`config.mk`:
```
export PLATFORM = ihp-sg13g2
export DESIGN_NAME = bram_read_pipe
export DESIGN_NICKNAME = d
export VERILOG_FILES = /design/src/rtl/bram_read_pipe.sv
export SDC_FILE = /design/constraint.sdc
export NUM_CORES = 1
export LEC_CHECK = 0
export ABC_AREA = 0
export BUFFER_PORTS_ARGS = -buffer_cell sg13g2_buf_4
export CORE_MARGIN = 20
export CORE_UTILIZATION = 35
export CTS_CLUSTER_SIZE = 4
export DETAILED_ROUTE_END_ITERATION = 16
export SYNTH_ARGS = -nofsm -noshare
export SYNTH_HDL_FRONTEND = slang
export SYNTH_SLANG_ARGS = --single-unit
```
`constraint.sdc`:
```
create_clock -name clock -period 1.32 [get_ports clock]
set_input_delay 0.132 -clock clock [delete_from_list [all_inputs] [get_ports clock]]
set_output_delay 0.132 -clock clock [all_outputs]
set_load 0.1 [all_outputs]
```
`src/rtl/bram_read_pipe.sv`:
```
// bram_read_pipe: read-request front end for BRAM port B (read-only).
// Drives port B enable/address/regce to match the BRAM's two-stage read,
// and captures returned words into a response FIFO. The pipeline only accepts
// a request when there is a free credit, so downstream backpressure never drops data.
// Optional feature macro: BRAM_READ_PIPE_BYPASS_EN. When it is defined, a word
// arriving while the FIFO is empty and resp_ready=1 goes straight to the
// response port, which gives 2-cycle latency.
module bram_read_pipe #(
    parameter int unsigned RAM_WIDTH  = 18,
    parameter int unsigned RAM_DEPTH  = 1024,
    parameter int unsigned FIFO_DEPTH = 4,
    localparam int unsigned ADDR_W    = $clog2(RAM_DEPTH),
    localparam int unsigned OCC_W     = $clog2(FIFO_DEPTH + 1) + 1
) (
    input  logic                 clock,
    input  logic                 reset,
    input  logic                 req_valid,
    output logic                 req_ready,
    input  logic [ADDR_W-1:0]    req_addr,
    output logic                 resp_valid,
    input  logic                 resp_ready,
    output logic [RAM_WIDTH-1:0] resp_data,
    output logic                 bram_en,
    output logic [ADDR_W-1:0]    bram_addr,
    output logic                 bram_regce,
    input  logic [RAM_WIDTH-1:0] bram_dout,
    output logic [OCC_W-1:0]     occupancy
);

    localparam int unsigned FIFO_AW = $clog2(FIFO_DEPTH);
    localparam int unsigned PTR_W   = FIFO_AW + 1;

    logic                 s1_q, s1_d;
    logic                 s2_q, s2_d;
    logic [ADDR_W-1:0]    bram_addr_q, bram_addr_d;
    logic [PTR_W-1:0]     wr_ptr_q, wr_ptr_d;
    logic [PTR_W-1:0]     rd_ptr_q, rd_ptr_d;
    logic [RAM_WIDTH-1:0] fifo_mem_q [FIFO_DEPTH];

    logic [PTR_W-1:0]     fifo_count;
    logic [OCC_W-1:0]     occ;
    logic                 fifo_empty;
    logic                 fifo_full;
    logic                 accept;
    logic                 push;
    logic                 pop;
    logic                 bypass;

    // Credit accounting, request side and BRAM port B drive
    always_comb begin
        fifo_count  = wr_ptr_q - rd_ptr_q;
        fifo_empty  = (wr_ptr_q == rd_ptr_q);
        fifo_full   = (fifo_count == PTR_W'(FIFO_DEPTH));
        occ         = OCC_W'(s1_q) + OCC_W'(s2_q) + OCC_W'(fifo_count);
        occupancy   = occ;
        req_ready   = !reset && (occ < OCC_W'(FIFO_DEPTH));
        accept      = req_valid && req_ready;
        bram_en     = accept;
        bram_addr   = accept ? req_addr : bram_addr_q;
        bram_regce  = s1_q;
        bram_addr_d = bram_addr;
        s1_d        = accept;
        s2_d        = s1_q;
    end

    // Response side: FIFO head (or, with bypass, the word arriving this cycle)
    always_comb begin
`ifdef BRAM_READ_PIPE_BYPASS_EN
        bypass     = s2_q && fifo_empty && resp_ready;
        resp_valid = !fifo_empty || bypass;
        resp_data  = fifo_empty ? bram_dout : fifo_mem_q[rd_ptr_q[FIFO_AW-1:0]];
`else
        bypass     = 1'b0;
        resp_valid = !fifo_empty;
        resp_data  = fifo_mem_q[rd_ptr_q[FIFO_AW-1:0]];
`endif
        push     = s2_q && !bypass;
        pop      = !fifo_empty && resp_ready;
        wr_ptr_d = wr_ptr_q + PTR_W'(push);
        rd_ptr_d = rd_ptr_q + PTR_W'(pop);
    end

    // Pipeline stage valids, held address and FIFO pointers
    always_ff @(posedge clock) begin
        if (reset) begin
            s1_q        <= 1'b0;
            s2_q        <= 1'b0;
            bram_addr_q <= '0;
            wr_ptr_q    <= '0;
            rd_ptr_q    <= '0;
        end else begin
            s1_q        <= s1_d;
            s2_q        <= s2_d;
            bram_addr_q <= bram_addr_d;
            wr_ptr_q    <= wr_ptr_d;
            rd_ptr_q    <= rd_ptr_d;
        end
    end

    // FIFO storage; cleared on reset so resp_data reads zero afterwards
    always_ff @(posedge clock) begin
        if (reset) begin
            for (int unsigned i = 0; i < FIFO_DEPTH; i++) begin
                fifo_mem_q[i] <= '0;
            end
        end else if (push) begin
            fifo_mem_q[wr_ptr_q[FIFO_AW-1:0]] <= bram_dout;
        end
    end

    // Credits guarantee a push never lands on a full FIFO
    assert property (@(posedge clock) disable iff (reset) !(push && fifo_full))
        else $error("bram_read_pipe: response FIFO overflow");

endmodule

```
`ihp-sg13g2_excerpts/config.mk`:
```
# Excerpt of ihp-sg13g2/config.mk
# The design's config.mk overrides what is set with ?=.
export DONT_USE_CELLS += \
sg13g2_lgcp_1 \
sg13g2_sighold \
sg13g2_slgcp_1 \
sg13g2_dfrbp_2
export MIN_ROUTING_LAYER    ?= Metal2
export MAX_ROUTING_LAYER    ?= Metal5
```
`ihp-sg13g2_excerpts/tech.lef`:
```
# Excerpt of ihp-sg13g2/lef/sg13g2_tech.lef
LAYER Metal2
  TYPE ROUTING ;
  DIRECTION VERTICAL ;
  PITCH 0.48 ;
  WIDTH 0.20 ;
END Metal2
LAYER Metal3
  TYPE ROUTING ;
  DIRECTION HORIZONTAL ;
  PITCH 0.42 ;
  WIDTH 0.20 ;
END Metal3
LAYER Metal4
  TYPE ROUTING ;
  DIRECTION VERTICAL ;
  PITCH 0.48 ;
  WIDTH 0.20 ;
END Metal4
LAYER Metal5
  TYPE ROUTING ;
  DIRECTION HORIZONTAL ;
  PITCH 0.42 ;
  WIDTH 0.20 ;
END Metal5
# Excerpt of ihp-sg13g2/lef/sg13g2_stdcell.lef
SITE CoreSite
  CLASS CORE ;
  SIZE 0.48 BY 3.78 ;
END CoreSite
```
`ihp-sg13g2_excerpts/setRC.tcl`:
```
# Excerpt of ihp-sg13g2/setRC.tcl
# kohm/um and pF/um, for estimates until the routed wires are extracted.
set_layer_rc -layer Metal2 -resistance 2.53519E-03 -capacitance 1.69121E-04
set_layer_rc -layer Metal3 -resistance 1.54329E-03 -capacitance 1.82832E-04
set_layer_rc -layer Metal4 -resistance 6.31424E-04 -capacitance 1.66454E-04
set_layer_rc -layer Metal5 -resistance 6.84051E-04 -capacitance 8.57431E-05
set_wire_rc -signal -resistance 2.07259E-03 -capacitance 1.73072E-04
set_wire_rc -clock -resistance 2.48603E-03 -capacitance 1.44812E-04
```
`ihp-sg13g2_excerpts/cells.lib`:
```
/* Excerpt of the cell library that the flow read, with its values unchanged. Cells: for some kinds
   of gate, the type with the most instances after synthesis (run 1). It also covers part of the
   worst setup path after layout (run 1). Delay tables are given for some arcs of that path, cut to
   the rows and columns near its slews and loads. Of an arc's conditions, only those that set its
   delay on the path are kept. Further tables are examples, with their first few index points only.
   Other cells, attributes and tables are omitted. */
/* ihp-sg13g2/lib/sg13g2_stdcell_typ_1p20V_25C.lib */
library (sg13g2_stdcell_typ_1p20V_25C) {
  delay_model : table_lookup;
  capacitive_load_unit (1,pf);
  leakage_power_unit : "1pW";
  time_unit : "1ns";
  voltage_unit : "1V";
  nom_temperature : 25;
  nom_voltage : 1.2;
  operating_conditions (sg13g2_stdcell_typ_1p20V_25C) {
    process : 1;
    temperature : 25;
    voltage : 1.2;
  }
  lu_table_template (TIMING_DELAY_7x7ds1) {
    variable_1 : input_net_transition;
    variable_2 : total_output_net_capacitance;
  }
  power_lut_template (passive_POWER_7x1ds1) {
    variable_1 : input_transition_time;
  }
  cell (sg13g2_a21oi_2) {
    area : 14.5152;
    pin (Y) {
      direction : "output";
      function : "!((A1*A2)+B1)";
      timing () {
        related_pin : "A1";
        timing_sense : negative_unate;
        timing_type : combinational;
        cell_rise (TIMING_DELAY_7x7ds1) {
          index_1 ("0.0186, 0.0966");
          index_2 ("0.001, 0.0468");
          values ( \
            "0.0426892, 0.17852", \
            "0.0672979, 0.210893" \
          );
        }
      }
    }
    pin (A1) {
      direction : "input";
      capacitance : 0.00581304;
      rise_capacitance : 0.00575811;
      fall_capacitance : 0.00586796;
    }
    pin (A2) {
      direction : "input";
      capacitance : 0.00608028;
      rise_capacitance : 0.00617136;
      fall_capacitance : 0.0059892;
    }
    pin (B1) {
      direction : "input";
      capacitance : 0.00564011;
      rise_capacitance : 0.00578165;
      fall_capacitance : 0.00549856;
    }
  }
  cell (sg13g2_and3_2) {
    area : 12.7008;
    pin (X) {
      direction : "output";
      function : "(A*B*C)";
      timing () {
        related_pin : "C";
        timing_sense : positive_unate;
        timing_type : combinational;
        cell_rise (TIMING_DELAY_7x7ds1) {
          index_1 ("0.0186, 0.0966");
          index_2 ("0.001, 0.0468");
          values ( \
            "0.125011, 0.213921", \
            "0.155033, 0.24422" \
          );
        }
      }
    }
    pin (A) {
      direction : "input";
      capacitance : 0.00255446;
      rise_capacitance : 0.00255073;
      fall_capacitance : 0.00255819;
    }
    pin (B) {
      direction : "input";
      capacitance : 0.00252396;
      rise_capacitance : 0.00257083;
      fall_capacitance : 0.00247709;
    }
    pin (C) {
      direction : "input";
      capacitance : 0.00252784;
      rise_capacitance : 0.00258596;
      fall_capacitance : 0.00246972;
    }
  }
  cell (sg13g2_buf_1) {
    area : 7.2576;
    pin (X) {
      direction : "output";
      function : "A";
      timing () {
        related_pin : "A";
        timing_sense : positive_unate;
        timing_type : combinational;
        cell_rise (TIMING_DELAY_7x7ds1) {
          index_1 ("0.0966, 0.174");
          index_2 ("0.001, 0.0234");
          values ( \
            "0.0829743, 0.149228", \
            "0.103788, 0.170779" \
          );
        }
      }
    }
    pin (A) {
      direction : "input";
      capacitance : 0.00226339;
      rise_capacitance : 0.00229273;
      fall_capacitance : 0.00223405;
    }
  }
  cell (sg13g2_dfrbpq_1) {
    area : 48.9888;
    cell_leakage_power : 510.516;
    pin (Q) {
      direction : "output";
      function : "IQ";
    }
    pin (CLK) {
      direction : "input";
      capacitance : 0.00276968;
      rise_capacitance : 0.00296935;
      fall_capacitance : 0.00253673;
      internal_power () {
        rise_power (passive_POWER_7x1ds1) {
          index_1 ("0.0186, 0.0966, 0.174");
          values ( \
            "0.0110468, 0.0106605, 0.0106869" \
          );
        }
      }
    }
    pin (D) {
      direction : "input";
      capacitance : 0.00141962;
      rise_capacitance : 0.00140953;
      fall_capacitance : 0.00142972;
    }
    pin (RESET_B) {
      direction : "input";
      capacitance : 0.00508666;
      rise_capacitance : 0.00509659;
      fall_capacitance : 0.00507838;
    }
    ff (IQ,IQN) {
      clear : "RESET_B'";
      clocked_on : "CLK";
      next_state : "D";
    }
  }
  cell (sg13g2_dfrbpq_2) {
    area : 50.8032;
    pin (Q) {
      direction : "output";
      function : "IQ";
      timing () {
        related_pin : "CLK";
        timing_sense : non_unate;
        timing_type : rising_edge;
        cell_fall (TIMING_DELAY_7x7ds1) {
          index_1 ("0.0186, 0.0966");
          index_2 ("0.001, 0.0468");
          values ( \
            "0.166796, 0.229169", \
            "0.204373, 0.266674" \
          );
        }
      }
    }
    pin (CLK) {
      direction : "input";
      capacitance : 0.00277906;
      rise_capacitance : 0.00297907;
      fall_capacitance : 0.00254571;
    }
    pin (D) {
      direction : "input";
      capacitance : 0.00142328;
      rise_capacitance : 0.00141333;
      fall_capacitance : 0.00143324;
    }
    pin (RESET_B) {
      direction : "input";
      capacitance : 0.00513072;
      rise_capacitance : 0.00514108;
      fall_capacitance : 0.00512209;
    }
    ff (IQ,IQN) {
      clear : "RESET_B'";
      clocked_on : "CLK";
      next_state : "D";
    }
  }
  cell (sg13g2_mux2_1) {
    area : 18.144;
    cell_leakage_power : 246.339;
    pin (X) {
      direction : "output";
      function : "(!S*A0)+(S*A1)";
    }
    pin (A0) {
      direction : "input";
      capacitance : 0.00278055;
      rise_capacitance : 0.00282301;
      fall_capacitance : 0.00273808;
    }
    pin (A1) {
      direction : "input";
      capacitance : 0.00288461;
      rise_capacitance : 0.0029269;
      fall_capacitance : 0.00284232;
    }
    pin (S) {
      direction : "input";
      capacitance : 0.00505031;
      rise_capacitance : 0.00509659;
      fall_capacitance : 0.00500403;
    }
  }
  cell (sg13g2_nand2b_1) {
    area : 9.072;
    cell_leakage_power : 128.618;
    pin (Y) {
      direction : "output";
      function : "!(!A_N*B)";
      timing () {
        related_pin : "A_N";
        timing_sense : positive_unate;
        timing_type : combinational;
        cell_fall (TIMING_DELAY_7x7ds1) {
          index_1 ("0.0186, 0.0966");
          index_2 ("0.001, 0.0234");
          values ( \
            "0.0626503, 0.158686", \
            "0.0948581, 0.191487" \
          );
        }
      }
    }
    pin (A_N) {
      direction : "input";
      capacitance : 0.00224218;
      rise_capacitance : 0.0022721;
      fall_capacitance : 0.00221226;
    }
    pin (B) {
      direction : "input";
      capacitance : 0.00302537;
      rise_capacitance : 0.00314371;
      fall_capacitance : 0.00290704;
    }
  }
  cell (sg13g2_nor2b_2) {
    area : 12.7008;
    pin (Y) {
      direction : "output";
      function : "!(A+!B_N)";
      timing () {
        related_pin : "B_N";
        timing_sense : positive_unate;
        timing_type : combinational;
        cell_rise (TIMING_DELAY_7x7ds1) {
          index_1 ("0.0186, 0.0966, 0.174");
          index_2 ("0.001, 0.0468");
          values ( \
            "0.0785573, 0.213982", \
            "0.116584, 0.252127", \
            "0.14183, 0.278166" \
          );
        }
      }
    }
    pin (A) {
      direction : "input";
      capacitance : 0.00567165;
      rise_capacitance : 0.00582798;
      fall_capacitance : 0.00551533;
    }
    pin (B_N) {
      direction : "input";
      capacitance : 0.00268047;
      rise_capacitance : 0.00272502;
      fall_capacitance : 0.00263592;
    }
  }
  cell (sg13g2_o21ai_1) {
    area : 9.072;
    cell_leakage_power : 126.64;
    pin (Y) {
      direction : "output";
      function : "!((A1+A2)*B1)";
    }
    pin (A1) {
      direction : "input";
      capacitance : 0.00337155;
      rise_capacitance : 0.00346418;
      fall_capacitance : 0.00327892;
    }
    pin (A2) {
      direction : "input";
      capacitance : 0.0033406;
      rise_capacitance : 0.00352754;
      fall_capacitance : 0.00315366;
    }
    pin (B1) {
      direction : "input";
      capacitance : 0.00320963;
      rise_capacitance : 0.00329962;
      fall_capacitance : 0.00311964;
    }
  }
  cell (sg13g2_xor2_1) {
    area : 14.5152;
    pin (X) {
      direction : "output";
      function : "(A^B)";
      timing () {
        related_pin : "B";
        timing_sense : positive_unate;
        timing_type : combinational;
        when : "!A";
        cell_rise (TIMING_DELAY_7x7ds1) {
          index_1 ("0.0186, 0.0966, 0.174");
          index_2 ("0.001, 0.0234");
          values ( \
            "0.0748588, 0.203347", \
            "0.106176, 0.236836", \
            "0.127468, 0.258204" \
          );
        }
      }
    }
    pin (A) {
      direction : "input";
      capacitance : 0.00574527;
      rise_capacitance : 0.00581365;
      fall_capacitance : 0.00567688;
    }
    pin (B) {
      direction : "input";
      capacitance : 0.00513561;
      rise_capacitance : 0.00521677;
      fall_capacitance : 0.00505445;
    }
  }
}
```
### Word-level counts from Yosys, hierarchy flattened

Memories as Yosys holds them, arrays and structs flattened. A register that Yosys moved wholly into a read port is not among the register bits.
Cells that the tools add are included.

* register bits after elaboration: 18
* bits in writable memories: 72
* input bits: 32
* output and inout port bits: 36
* logic and storage cells: 29
* memories kept: 1

Memories
* fifo_mem_q: depth 4, bits a word 18, rd ports 1, clocked after Yosys merged registers in 1, wr ports 4, RTL line 38 `logic [RAM_WIDTH-1:0] fifo_mem_q [FIFO_DEPTH];`

* $add $sub $neg: 5
* order comparisons: 1
* equal/unequal tests: 1
* muxes and demuxes: 10
* reductions and logical operators: 6

Operators by type and width (number)
* 18-bit 2-to-1 mux: 1
* 18-bit OR reduction: 1
* 10-bit 2-to-1 mux: 1
* 3-bit by 1-bit adder with 3-bit output: 2
* 1-bit 2-to-1 mux: 6
* 2-bit by 3-bit adder with 4-bit output: 1
* 4-bit by 3-bit < comparator with 1-bit output, second input constant: 1
* 2-bit 2-to-1 mux: 2
* 3-bit == test: 1
* 1-bit logical AND: 3
* 3-bit subtractor: 1
* 1-bit by 1-bit adder with 2-bit output: 1
* 1-bit logical NOT: 2

### Depth between registers and ports, before layout

Gate-level depths: netlist (run 1).

* word-level depth: 6
* depth in mapped cells: 8
* mapped depth without buffers: 5

### Worst setup path after synthesis (run 1)

No wires, ideal clock.

* path type: register to output
* from: reg s1_q (netlist: bram_regce)
* to: out occupancy[2]
* arrival: 2.285 ns
* data required time: 1.188 ns
* path slack: -1.097 ns
* stages on the path, launching flop included: 7
* path buffers: 1
* cell sequence: dfrbpq_1 buf_1 nor2_1 nor3_1 nor2_1 a21oi_1 nor2_1

* cells in the longest elaborated chain, start to end: 2

Ends and longest elaborated chain
* from (decl): RTL line 33 `logic s1_q, s1_d;`
* from (signal assigned): RTL line 86 `s1_q <= 1'b0;`
* from (signal assigned): RTL line 92 `s1_q <= s1_d;`
* 1-bit by 1-bit adder with 2-bit output: RTL line 54 `occ = OCC_W'(s1_q) + OCC_W'(s2_q) + OCC_W'(fifo_count);`
* 2-bit by 3-bit adder with 4-bit output: RTL line 54
* to (decl): RTL line 27 `output logic [OCC_W-1:0] occupancy`

No other way between the ends.

### Final worst setup path (run 1)

* from: reg wr_ptr_q[1]
* to: out req_ready

* cells in the longest elaborated chain, start to end: 4

Ends and longest elaborated chain
* from (decl): RTL line 36 `logic [PTR_W-1:0] wr_ptr_q, wr_ptr_d;`
* from (signal assigned): RTL line 95 `wr_ptr_q <= wr_ptr_d;`
* 3-bit subtractor: RTL line 51 `fifo_count = wr_ptr_q - rd_ptr_q;`
* 2-bit by 3-bit adder with 4-bit output: RTL line 54
* 4-bit by 3-bit < comparator with 1-bit output: RTL line 56 `req_ready = !reset && (occ < OCC_W'(FIFO_DEPTH));`
* 1-bit logical AND: RTL line 56
* to (decl): RTL line 18 `output logic req_ready,`

No other way between the ends.

### Cells and area after synthesis (run 1), for the excerpt's cell types

Instances and area
* dfrbpq_1: number 90, area of all instances 4409.0 µm²
* nand2b_1: number 50, area of all instances 453.6 µm²
* o21ai_1: number 47, area of all instances 426.4 µm²
* mux2_1: number 28, area of all instances 508.0 µm²
* buf_1: number 27, area of all instances 196.0 µm²
* xor2_1: number 7, area of all instances 101.6 µm²
* a21oi_2: number 1, area of all instances 14.5 µm²
* other types (24): number 178, area of all instances 2127.6 µm²
* total: number 428, area of all instances 8236.7 µm²

### Cell delays on the worst setup path of the routed design (run 1)

Loads are pin plus wire capacitance. Wire resistance can move a delay away from a plain table lookup.

* path type: register to output
* launch clock arrival: 0.2873 ns

Arcs
* dfrbpq_2: pins CLK -> Q, transitions rise -> fall, wire delay to the input 0.0000 ns, input slew 0.0275 ns, fanout 2, output load 0.0164 pF, cell delay 0.1919 ns
* buf_8: pins A -> X, transitions fall -> fall, wire delay to the input 0.0002 ns, input slew 0.0380 ns, fanout 4, output load 0.0213 pF, cell delay 0.0794 ns
* nand2b_1: pins A_N -> Y, transitions fall -> fall, wire delay to the input 0.0001 ns, input slew 0.0239 ns, fanout 1, output load 0.0084 pF, cell delay 0.0966 ns
* a21oi_2: pins A1 -> Y, transitions fall -> rise, wire delay to the input 0.0001 ns, input slew 0.0610 ns, fanout 1, output load 0.0073 pF, cell delay 0.0753 ns
* xor2_1: pins B -> X, transitions rise -> rise, wire delay to the input 0.0000 ns, input slew 0.0610 ns, fanout 3, output load 0.0173 pF, cell delay 0.1864 ns
* buf_1: pins A -> X, transitions rise -> rise, wire delay to the input 0.0002 ns, input slew 0.1714 ns, fanout 1, output load 0.0063 pF, cell delay 0.1188 ns
* and3_2: pins C -> X, transitions rise -> rise, wire delay to the input 0.0001 ns, input slew 0.0398 ns, fanout 2, output load 0.0156 pF, cell delay 0.1615 ns
* nor2b_2: pins B_N -> Y, transitions rise -> rise, wire delay to the input 0.0003 ns, input slew 0.0589 ns, fanout 1, output load 0.0132 pF, cell delay 0.1341 ns
* buf_8: pins A -> X, transitions rise -> rise, wire delay to the input 0.0002 ns, input slew 0.0791 ns, fanout 1, output load 0.1086 pF, cell delay 0.1256 ns

* arrival: 1.4616 ns
* data required time: 1.1880 ns
* path slack: -0.2736 ns

==> results.md, run 1 <==
* Status: finished, violations left
* Failing checks: max-fanout violations, negative setup slack
* WL/cell at 25.33 um
* DRC viols at 0
* Worst endpoint required time at 1.19 ns
* Synth Area per Inst at around 19 sq um
* Post-synthesis cell count at 428
* N_taps at 0
* Cell Area, Synth at between 8000 and 9000 sq um
* Row cnt at 39
* Metal4 routed WL at around 190 um
* Final min period at 1.594 ns
* Syn. warnings at 1
* RSZ-0062 raised after global routing: yes
* Leakage at about 0.78 uW
* Dpl ws at -0.02275 ns
* Worst Hold Launch: req_addr[8]
* Routed wire length at between 15 and 20 mm
* Initial drt markers at between 100 and 150
* RD Place Congestion at slightly below 0.5
* Least-Margin Pin Slew at ~0.28 ns
* FF-to-FF End: bram_addr_q[4]$_SDFF_PP0_
* Max Slew Vio Count at 0
* Crit share post-route at 1.207
* Clock buffer depth at 2
* Uppermost layer routed: Metal4
* Synth area leader: dfrbpq_1
* Worst-path clk slew at about 0.030 ns
* Largest net degree at the start of global routing at 17
* Crit-path max FO at 4
* Die Y at 193.4 um
* Core ar. at 22,570 sq um
* Pins over their fanout limit at 1
* Number of routed nets with antenna violations at 0
* Final nets at approximately 700
* Starting density of the core at 0.3649
* CTS buffer count at 17
* Detail Placement HPWL at about 12 mm
* Pre-Repair DR Iteration Count at 4
* Worst Path Arrival at 1.46 ns
* Worst skew pair latency at about 0.30 ns
* Synth top area share at 0.5353
* Post-synth cell types at 31
* Critical-path top delay cell: dfrbpq_2
* Flops & latches, synth at 90
* Initial antenna violation count at 0
* Placed cell areas at about 10000 sq um
* Worst min-delay path endpoint: bram_addr_q[8]$_SDFF_PP0_
* Layout cell share with drive strength beyond 1 at 0.2285
* CTS tree: built
* Post-route cell area at around 12,000 sq um
* CP peak stage delay at between 0.15 and 0.2 ns
* Worst setup SP type: flop
* Register area share after synthesis at 0.5353
* Final setup viols at 15
* CP endpoint kind: primary output
* FF-to-FF path depth at 9
* Vias in the first global route at 3,718
* Via count at between 3,000 and 4,000
* Cells on Worst Hold Path at 3
* Die Wd at approximately 190 um
* Final setup TNS at -3.470 ns
* Hold WC Path Type: input pin to flop
* FF-to-FF Start: wr_ptr_q[1]$_SDFF_PP0_
* Htree depth at 4
* # IOs at slightly below 70
* Hold Fails Final Rpt at 0
* Utilization after layout at 0.5131
* Fmax at approximately 0.63 GHz
* VDD IR-drop max at 7.609 mV
* Clk Tree Root Cell: buf_8
* Max Cap Viol at 0
* First-pass GRT wire length at 24.74 mm
* Die area at 37,410 sq um
* GRT Overall Usage at 0.05886
* DR WL Metal3 at 6.625 mm
* CTS sink cnt at 90
* Crit path top cell by count: buf_8
* Slew HR at 0.8870
* Top post-synthesis cells by area: dfrbpq_1 54%, mux4_1 8.3%, mux2_1 6.2%
* Metal2 Routed Length at approximately 9.7 mm
* Reg-to-reg slack, setup at 0.02 ns
* CP Cell Sequence: buf_8 > nand2b_1 > a21oi_2 > xor2_1 > buf_1 > and3_2 > nor2b_2 > buf_8
* PortBufs at between 60 and 70
* Layout fillers at ~1,200
* Gr ovfl total at 0
* Crit Path Class: flop to primary output
* Fin Clk Skew at approximately 0.0081 ns
* Layout Area Growth over Synthesis at 40.62%
* Pwr Density at approximately 660 nW/um^2
* Via density at ~5.5
* N_diodes at 0
* Fin worst setup slack at -0.2736 ns
[cells by family after synthesis]
| kind of cell | Yosys count | share of synthesized area |
|---|---|---|
| and+or+nand+nor | 149 | 0.1588 |
| DFF | 90 | 0.5353 |
| AOI/OAI and AO/OA | 69 | 0.08120 |
| buffers and inverters | 60 | 0.05595 |
| muxes | 46 | 0.1449 |
| xor gates and xnor gates | 13 | 0.02291 |
| other | 1 | 0.0008811 |
[Yosys cell counts (all sizes together)]
| master | instances |
|---|---|
| xnor2 | 6 |
| nand2b | 51 |
| nor4 | 2 |
| a221oi | 1 |
| buf | 38 |
| a21oi | 3 |
| tiehi | 1 |
| nand2 | 42 |
| xor2 | 7 |
| nor2b | 22 |
| and4 | 2 |
| dfrbpq | 90 |
| nand3 | 11 |
| nor2 | 8 |
| o21ai | 47 |
| inv | 22 |
| a22oi | 18 |
| mux2 | 28 |
| and2 | 1 |
| nor3 | 5 |
| or3 | 1 |
| and3 | 1 |
| nand4 | 3 |
| mux4 | 18 |
[final cells by class]
| cell class | instances | area, sq um | share of cell area |
|---|---|---|---|
| clock buffers | 17 | 749.3 | 0.06469 |
| clock inverters | 6 | 32.66 | 0.002820 |
| inverters | 22 | 125.2 | 0.01081 |
| multi-input cells | 277 | 3413 | 0.2946 |
| flip-flops and latches | 90 | 4416 | 0.3813 |
| tie cells | 90 | 653.2 | 0.05639 |
| repair buffers | 150 | 2194 | 0.1894 |
[cells in the final DEF (no fill, tap or decap), types with 20 or more instances in the layout]
master,netlist,routed
buf_8,2,29
tiehi,1,90
inv_1,22,27
nand2_1,41,41
buf_2,6,22
nor2b_1,22,20
buf_1,27,29
dfrbpq_1,90,86
buf_4,3,52
o21ai_1,47,47
nand2b_1,50,50
[worst max path at each step]
stage                              to  slack (ns)  depth (start not counted)                   start
2_1_floorplan  rd_ptr_q[1]$_SDFF_PP0_       -0.46                          6  wr_ptr_q[1]$_SDFF_PP0_
3_5_place_dp             bram_addr[4]       -0.02                          8  rd_ptr_q[1]$_SDFF_PP0_
3_3_place_gp             bram_addr[2]        0.03                          8  rd_ptr_q[1]$_SDFF_PP0_
4_1_cts                  bram_addr[9]       -0.24                          7  rd_ptr_q[1]$_SDFF_PP0_
6_report                    req_ready       -0.27                          8  wr_ptr_q[1]$_SDFF_PP0_
5_1_grt                     req_ready       -0.37                          8  wr_ptr_q[1]$_SDFF_PP0_
[through the flow]
step	std cells	hold slack [ns]	power, uW
2_1_floorplan	517	0.2276	4573
3_3_place_gp	596	0.2904	4829
3_5_place_dp	596	0.2926	4839
4_1_cts	639	0.0009901	7643
5_1_grt	652	0.009211	7875
6_report	652	0.01743	7680
[registers in the layout, summed over array words and instances (netlist names)]
| register | cells |
|---|---|
| bram_regce | 1 |
| fifo_mem_q | 72 |
| rd_ptr_q | 3 |
| push | 1 |
| wr_ptr_q | 3 |
| bram_addr_q | 10 |
[worst max-delay path, delay by kind of cell (launching register included)]
| kind | cells | cell delay [ns] |
|---|---|---|
| buf+inv | 3 | 0.33 |
| xor+xnor | 1 | 0.19 |
| simple gates | 3 | 0.39 |
| compound gates | 1 | 0.08 |
| flops | 1 | 0.19 |
[layer usage]
metal	vias to the layer above	global-route usage
Metal5	-	0
Metal4	0	0
Metal3	33	0.08876
Metal2	1616	0.1540
Metal1	1905	-
[report_power, final]
group          internal (uW)  switching (uW)
clock network           1830             848
logic                    557             644
registers               3780            26.3
[repair_timing]
item                       CTS  global route
hold buffers                11             6
setup endpoints to repair   34            39
hold endpoints to repair    13             8
setup buffers               18            11
gates resized for setup     43            17
pin swaps                    7            15
(Power assumes the default switching activity.)
==> run 2: changes to the inputs <==
CELL_PAD_IN_SITES_DETAIL_PLACEMENT = 0   (was default)
CELL_PAD_IN_SITES_GLOBAL_PLACEMENT = 1   (was default)
PLACE_DENSITY_LB_ADDON = 0.1   (was default)
==> run 2 against run 1 <==
Net effect:
- the flow still finishes with violations (max-fanout violations, negative setup slack)
- cell count grew 3.5%
- via count is 1.4% lower
- sequential power about the same
- critical endpoint is now bram_addr[5]
- largest cell class unchanged
==> results.md, run 2 (synthesized netlist as in run 1, its figures left out) <==
* Status: finished, violations left (unchanged)
* Failing checks: max-fanout violations, negative setup slack (unchanged)
* Post-route cell area at 11,980 sq um (was 11,580 sq um)
* Pins over their fanout limit at 1 (unchanged)
* Most frequent cells in the layout: 90 x tiehi, 85 x dfrbpq_1, 50 x nand2b_1, 50 x buf_4, 47 x o21ai_1 (was 90 x tiehi, 86 x dfrbpq_1, 52 x buf_4)
* Crit-path max FO at 8 (was 4)
* Gr ovfl total at 0 (unchanged)
* Initial drt markers at 101 (was 126)
* Number of routed nets with antenna violations at 0 (unchanged)
* Routed wire length at 16.21 mm (was 16.52 mm)
* RD Place Congestion at 0.4903 (was 0.4893)
* Fin worst setup slack at -0.2504 ns (was -0.2736 ns)
* Utilization after layout at 0.5307 (was 0.5131)
* Hold Fails Final Rpt at 0 (unchanged)
* Layout fillers at 1,232 (was 1,224)
* Detail Placement HPWL at 12.31 mm (was 12.11 mm)
* Die area at 37,410 sq um (unchanged)
* Clock buffer depth at 2 (unchanged)
* Reg with most FFs: fifo_mem_q (unchanged)
* N_diodes at 0 (unchanged)
* Crit share post-route at 1.190 (was 1.207)
* Core ar. at 22,570 sq um (unchanged)
* N_taps at 0 (unchanged)
* CP peak stage delay at 0.20 ns (was 0.19 ns)
* Biggest regs: fifo_mem_q x72, bram_addr_q x10 (unchanged)
* Final hold slack at 0.01321 ns (was 0.01743 ns)
* Sequential cell area at 4418 sq um (was 4416 sq um)
* Final setup viols at 15 (unchanged)
* Initial antenna violation count at 0 (unchanged)
* Slew HR at 0.8929 (was 0.8870)
* Buf/Inv on CP at 2 (was 3)
* Post-route insts no fill at 675 (was 652)
* Worst endpoint required time at 1.19 ns (about the same)
* Layout Area Growth over Synthesis at 45.42% (was 40.62%)
* Clk Tree Root Cell: buf_8 (unchanged)
* Placed insts at 608 (was 596)
* Crit Path Class: flop to primary output (unchanged)
* Vias in the first global route at 3,808 (was 3,718)
* Via count at 3,505 (was 3,554)
* Worst-path clk slew at 0.03 ns (about the same)
* CTS sink cnt at 90 (unchanged)
* Pwr Density at 646.1 nW/um^2 (was 663.0 nW/um^2)
* DRC viols at 0 (unchanged)
* RSZ-0062 raised after global routing: yes (unchanged)
* Final min period at 1.570 ns (was 1.594 ns)
* Hold WC Path Type: input pin to flop (unchanged)
* Worst path top cell family by delay: simple AND/OR/NAND/NOR gates (unchanged)
* Commonest non-fill, non-tap cell in the layout: tiehi (unchanged)
* Pre-Repair DR Iteration Count at 4 (unchanged)
* Fin Clk Skew at 0.001911 ns (was 0.008082 ns)
* Layout cell share with drive strength beyond 1 at 0.2178 (was 0.2285)
* Die Wd at 193.4 um (unchanged)
* Dpl ws at -0.04554 ns (was -0.02275 ns)
* CP endpoint kind: primary output (unchanged)
* WL/cell at 24.01 um (was 25.33 um)
* Die Y at 193.4 um (unchanged)
* Final nets at 703 (was 680)
* Fmax at 0.6368 GHz (was 0.6275 GHz)
* Critical-path top delay cell: dfrbpq_2 (unchanged)
* CTS buffer count at 17 (unchanged)
* Via density at 5.193 (was 5.451)
* Crit path top cell by count: buf_8 (unchanged)
* # IOs at 68 (unchanged)
* First-pass GRT wire length at 25.14 mm (was 24.74 mm)
* Placed cell areas at 10,070 sq um (was 9994 sq um)
* Htree depth at 4 (unchanged)
* CP Cell Sequence: xor2_1 > nor3_2 > nor4_2 > nand2_2 > buf_8 > mux2_2 > buf_8 (was buf_8 > nand2b_1 > a21oi_2 > xor2_1 > buf_1 > and3_2 > nor2b_2 > buf_8)
* Multi-input gate area at 3411 sq um (was 3413 sq um)
* Starting density of the core at 0.3649 (unchanged)
* PortBufs at 67 (unchanged)
* Leakage at 0.7606 uW (was 0.7836 uW)
* CTS tree: built (unchanged)
* GRT Overall Usage at 0.06032 (was 0.05886)
* Largest net degree at the start of global routing at 17 (unchanged)
* Worst setup SP type: flop (unchanged)
* Max Cap Viol at 0 (unchanged)
* Worst skew pair latency at 0.30 ns (about the same)
* Least-Margin Pin Slew at 0.2684 ns (was 0.2833 ns)
* Max Slew Vio Count at 0 (unchanged)
* Row cnt at 39 (unchanged)
* VDD IR-drop max at 10.88 mV (was 7.609 mV)
* Largest register FFs at 72 (unchanged)
* Worst Path Arrival at 1.44 ns (was 1.46 ns)
==> run 2: layer usage <==
layer / GRT usage / wire length, um / up-vias / share of wire
Metal1: - / - / 1952 / -
Metal3: 0.09699 / 7050 / 11 / 0.43
Metal5: 0 / 0 / - / 0
Metal2: 0.1500 / 9083 / 1542 / 0.56
Metal4: 0 / 74 / 0 / 0.0046
==> run 2: path summary, 6_finish.rpt <==
check	from	end	slack (ns)	depth (start not counted)
hold reg to reg	fifo_mem_q[1][0]$_SDFFCE_PN0P_	fifo_mem_q[1][0]$_SDFFCE_PN0P_	0.30	2
setup reg to reg	wr_ptr_q[1]$_SDFF_PP0_	bram_addr_q[8]$_SDFF_PP0_	0.04	9
hold / removal	bram_dout[12]	fifo_mem_q[0][12]$_SDFFCE_PN0P_	0.01	3
setup / recovery	wr_ptr_q[1]$_SDFF_PP0_	bram_addr[5]	-0.25	7
==> run 2: cell type report <==
type	instances	area share
Sequential cell	90	0.3688
Multi-Input combinational cell	277	0.2848
Timing Repair Buffer	173	0.2161
Clock buffer	17	0.06256
Tie cell	90	0.05453
Inverter	22	0.01045
Clock inverter	6	0.002726
==> run 2: metrics by stage <==
step	total power, uW	TNS [ns]
floorplan	4573	-2.682
global placement	4846	-0.02466
detailed placement	4849	-0.2737
CTS	7732	-3.276
global route	7976	-5.078
finish	7739	-3.180
==> run 2: worst min-delay path: cells and delay by family <==
| family | cells | cell delay [ns] |
|---|---|---|
| buffers and inverters | 1 | 0.07 |
| AOI/OAI and AO/OA | 1 | 0.04 |
| and+or+nand+nor | 1 | 0.03 |
==> run 2: power by group <==
group	internal (uW)	switching (uW)
logic	623	643
registers	3780	24.9
clock network	1830	842
==> run 2: timing repair <==
item,CTS,global route
gates resized for setup,55,18
endpoints found under the hold margin,38,0
setup buffers,8,10
pin swaps,9,21
hold buffers,26,0
setup endpoints to repair,40,35
==> run 3: changes to the inputs <==
CORE_ASPECT_RATIO = 2   (was default)
clock period = 1.7 ns   (was 1.32 ns; I/O delays follow)
==> run 3 against run 2 <==
Net effect:
- the flow finishes with violations (max-fanout violations)
- utilization decreased by 5.3 points
- via count decreased by 3.4%
- critical path type unchanged
- power decreased by 25%
- register-to-register slack improved by 0.27 ns
- sequential cell count unchanged
- first-iteration DRC count decreased by 9.9%
- worst hold slack improved by 0.032 ns
- die area increased by 2.0%
- clock power decreased by 22%
- sequential power decreased by 22%
==> results.md, run 3 (synthesized netlist as in run 1, its figures left out) <==
* Metal4 routed WL at 117 um (was 74 um)
* Layout cell share with drive strength beyond 1 at 0.1701 (was 0.2178)
* Least-Margin Pin Slew at 0.3709 ns (was 0.2684 ns)
* Slew HR at 0.8521 (was 0.8929)
* PortBufs at 67 (unchanged)
* Flop pwr share at 0.506 (was 0.492)
* Failing checks: max-fanout violations (was max-fanout violations, negative setup slack)
* Crit share post-route at 0.9393
* DRC viols at 0 (unchanged)
* Clk pwr share at 0.355 (was 0.345)
* Final setup viols at 0 (was 15)
* Comb power frac at 0.139 (was 0.164)
* Crit path top cell by count: buf_8 (unchanged)
* Uppermost layer routed: Metal5 (was Metal4)
* Max Cap Viol at 0 (unchanged)
* Largest net degree at the start of global routing at 17 (unchanged)
* Post-route insts no fill at 629 (was 675)
* WL/cell at 25.59 um (was 24.01 um)
* CP endpoint kind: primary output (unchanged)
* DR WL Metal3 at 6.805 mm (was 7.050 mm)
* Via count at 3,385 (was 3,505)
* First-pass GRT wire length at 25.33 mm (was 25.14 mm)
* Most frequent cells in the layout: 90 x tiehi, 86 x dfrbpq_1, 57 x buf_4 (was 90 x tiehi, 85 x dfrbpq_1, 50 x nand2b_1, 50 x buf_4, 47 x o21ai_1)
* Max Slew Vio Count at 0 (unchanged)
* Hold WC Path Type: input pin to flop (unchanged)
* Fin Clk Skew at 0.003729 ns (was 0.001911 ns)
* Status: finished, violations left (unchanged)
* Cts hold-fix bufs at 0 (was 26)
* Leakage at 0.8110 uW (was 0.7606 uW)
* Pwr Total at 5840 uW (was 7739 uW)
* Placed insts at 598 (was 608)
* Detail Placement HPWL at 12.60 mm (was 12.31 mm)
* Layout Area Growth over Synthesis at 32.45% (was 45.42%)
* Die Y at 257.0 um (was 193.4 um)
* Clock buffer depth at 2 (unchanged)
* Clk Tree Root Cell: buf_8 (unchanged)
* Worst setup SP type: flop (unchanged)
* Biggest regs: fifo_mem_q x72, bram_addr_q x10 (unchanged)
* Crit Path Class: flop to primary output (unchanged)
* Number of routed nets with antenna violations at 0 (unchanged)
* CTS tree: built (unchanged)
* Switching power at 1146 uW (was 1510 uW)
* N_diodes at 0 (unchanged)
* Final setup TNS at 0 ns (was -3.180 ns)
* Worst skew pair latency at 0.30 ns (about the same)
* Placed cell areas at 9928 sq um (was 10,070 sq um)
* Core ar. at 22,860 sq um (was 22,570 sq um)
* Largest register FFs at 72 (unchanged)
* Metal2 Routed Length at 9.163 mm (was 9.083 mm)
* Die Wd at 148.5 um (was 193.4 um)
* N_taps at 0 (unchanged)
* CP peak stage delay at 0.22 ns (was 0.20 ns)
* Post-route cell area at 10,910 sq um (was 11,980 sq um)
* Hold Fails Final Rpt at 0 (unchanged)
* Initial antenna violation count at 0 (unchanged)
* # IOs at 68 (unchanged)
* Vias in the first global route at 3,732 (was 3,808)
* CP Cell Sequence: xor2_1 > and4_1 > nor4_2 > nand2_2 > buf_8 > mux2_1 > buf_8 (was xor2_1 > nor3_2 > nor4_2 > nand2_2 > buf_8 > mux2_2 > buf_8)
* Starting density of the core at 0.3603 (was 0.3649)
* RD Place Congestion at 0.4987 (was 0.4903)
* Die area at 38,150 sq um (was 37,410 sq um)
* Pins over their fanout limit at 1 (unchanged)
* Sw Share at 0.1962 (was 0.1952)
* Pwr Density at 535.3 nW/um^2 (was 646.1 nW/um^2)
* Routed wire length at 16.09 mm (was 16.21 mm)
* CTS buffer count at 17 (unchanged)
* CTS sink cnt at 90 (unchanged)
* Worst Path Arrival at 1.43 ns (was 1.44 ns)
* Worst-path clk slew at 0.03 ns (about the same)
* Final nets at 657 (was 703)
* VDD IR-drop max at 9.561 mV (was 10.88 mV)
* Row cnt at 56 (was 39)
* Commonest non-fill, non-tap cell in the layout: tiehi (unchanged)
* Pre-Repair DR Iteration Count at 4 (unchanged)
* Int Power at 4693 uW (was 6228 uW)
* Gr ovfl total at 0 (unchanged)
* GRT Overall Usage at 0.06082 (was 0.06032)
* Initial drt markers at 91 (was 101)
* Reg with most FFs: fifo_mem_q (unchanged)
* Fmax at roughly 0.63 GHz
* Final min period at around 1.6 ns
* Crit-path max FO at 8 (unchanged)
* Critical-path top delay cell: dfrbpq_2 (unchanged)
* Via density at 5.382 (was 5.193)
* Htree depth at 4 (unchanged)
* Worst endpoint required time at 1.53 ns (was 1.19 ns)
[run 3: cell types whose count changed in the layout (fill, tap and decap cells not counted), moves of 6 or more]
cell / change
buf_4: +7
mux2_2: -10
mux2_1: +10
buf_2: -10
buf_16: -6
dlygate4sd3_1: -26
buf_8: -16
[run 3: worst paths after layout]
kind                                                startpoint                             end  slack [ns]  cells after the start
worst max-delay path                    rd_ptr_q[1]$_SDFF_PP0_                    bram_addr[7]        0.10                      7
worst min-delay path                               req_addr[0]       bram_addr_q[0]$_SDFF_PP0_        0.05                      3
worst max register to register          wr_ptr_q[1]$_SDFF_PP0_       bram_addr_q[1]$_SDFF_PP0_        0.31                      8
worst min register to register  fifo_mem_q[0][4]$_SDFFCE_PN0P_  fifo_mem_q[0][4]$_SDFFCE_PN0P_        0.30                      2
[run 3: power by group through the flow]
stage                     Clock (uW)  Sequential, uW  Combinational, uW
final                           2070            2950                811
after global routing            2210            2960                856
after CTS                       2120            2950                779
after detailed placement           0            2980                769
after global placement             0            2980                766
after floorplan                    0            2980                562
[run 3: routing by layer]
| layer | track usage | up-vias |
|---|---|---|
| Metal5 | 0 | - |
| Metal4 | 0 | 2 |
| Metal3 | 0.09219 | 31 |
| Metal2 | 0.1586 | 1493 |
| Metal1 | - | 1859 |
[run 3: critical path, delay by kind of cell, from the launching register on]
kind	cells	cell delay, ns
AND/OR/NAND/NOR	3	0.40
buffers and inverters	2	0.22
flip-flops	1	0.22
XOR/XNOR	1	0.13
multiplexers	1	0.15
[run 3: through the flow]
stage	util	setup WS, ns	hold WS [ns]
global route	0.4772	-0.02220	0.02071
finish	0.4772	0.1032	0.04545
CTS	0.4704	0.007250	0.01892
floorplan	-	-0.07620	0.2656
global placement	0.4343	0.2264	0.2883
detailed placement	0.4343	0.1629	0.2913
[run 3: layout make-up]
type	instances	area, sq um
Fill cell	1359	11950
Sequential cell	90	4416
Multi-Input combinational cell	277	3377
Timing Repair Buffer	127	1562
Clock buffer	17	749.3
Tie cell	90	653.2
Inverter	22	119.8
Clock inverter	6	32.66
[run 3: what timing repair did]
action                                  in CTS  in global routing
resized for setup                            5                 17
hold endpoints to repair                     0                  0
cloned                                       0                  0
setup buffers                                3                  5
pin swaps                                    2                  5
endpoints found under the setup margin      13                 15
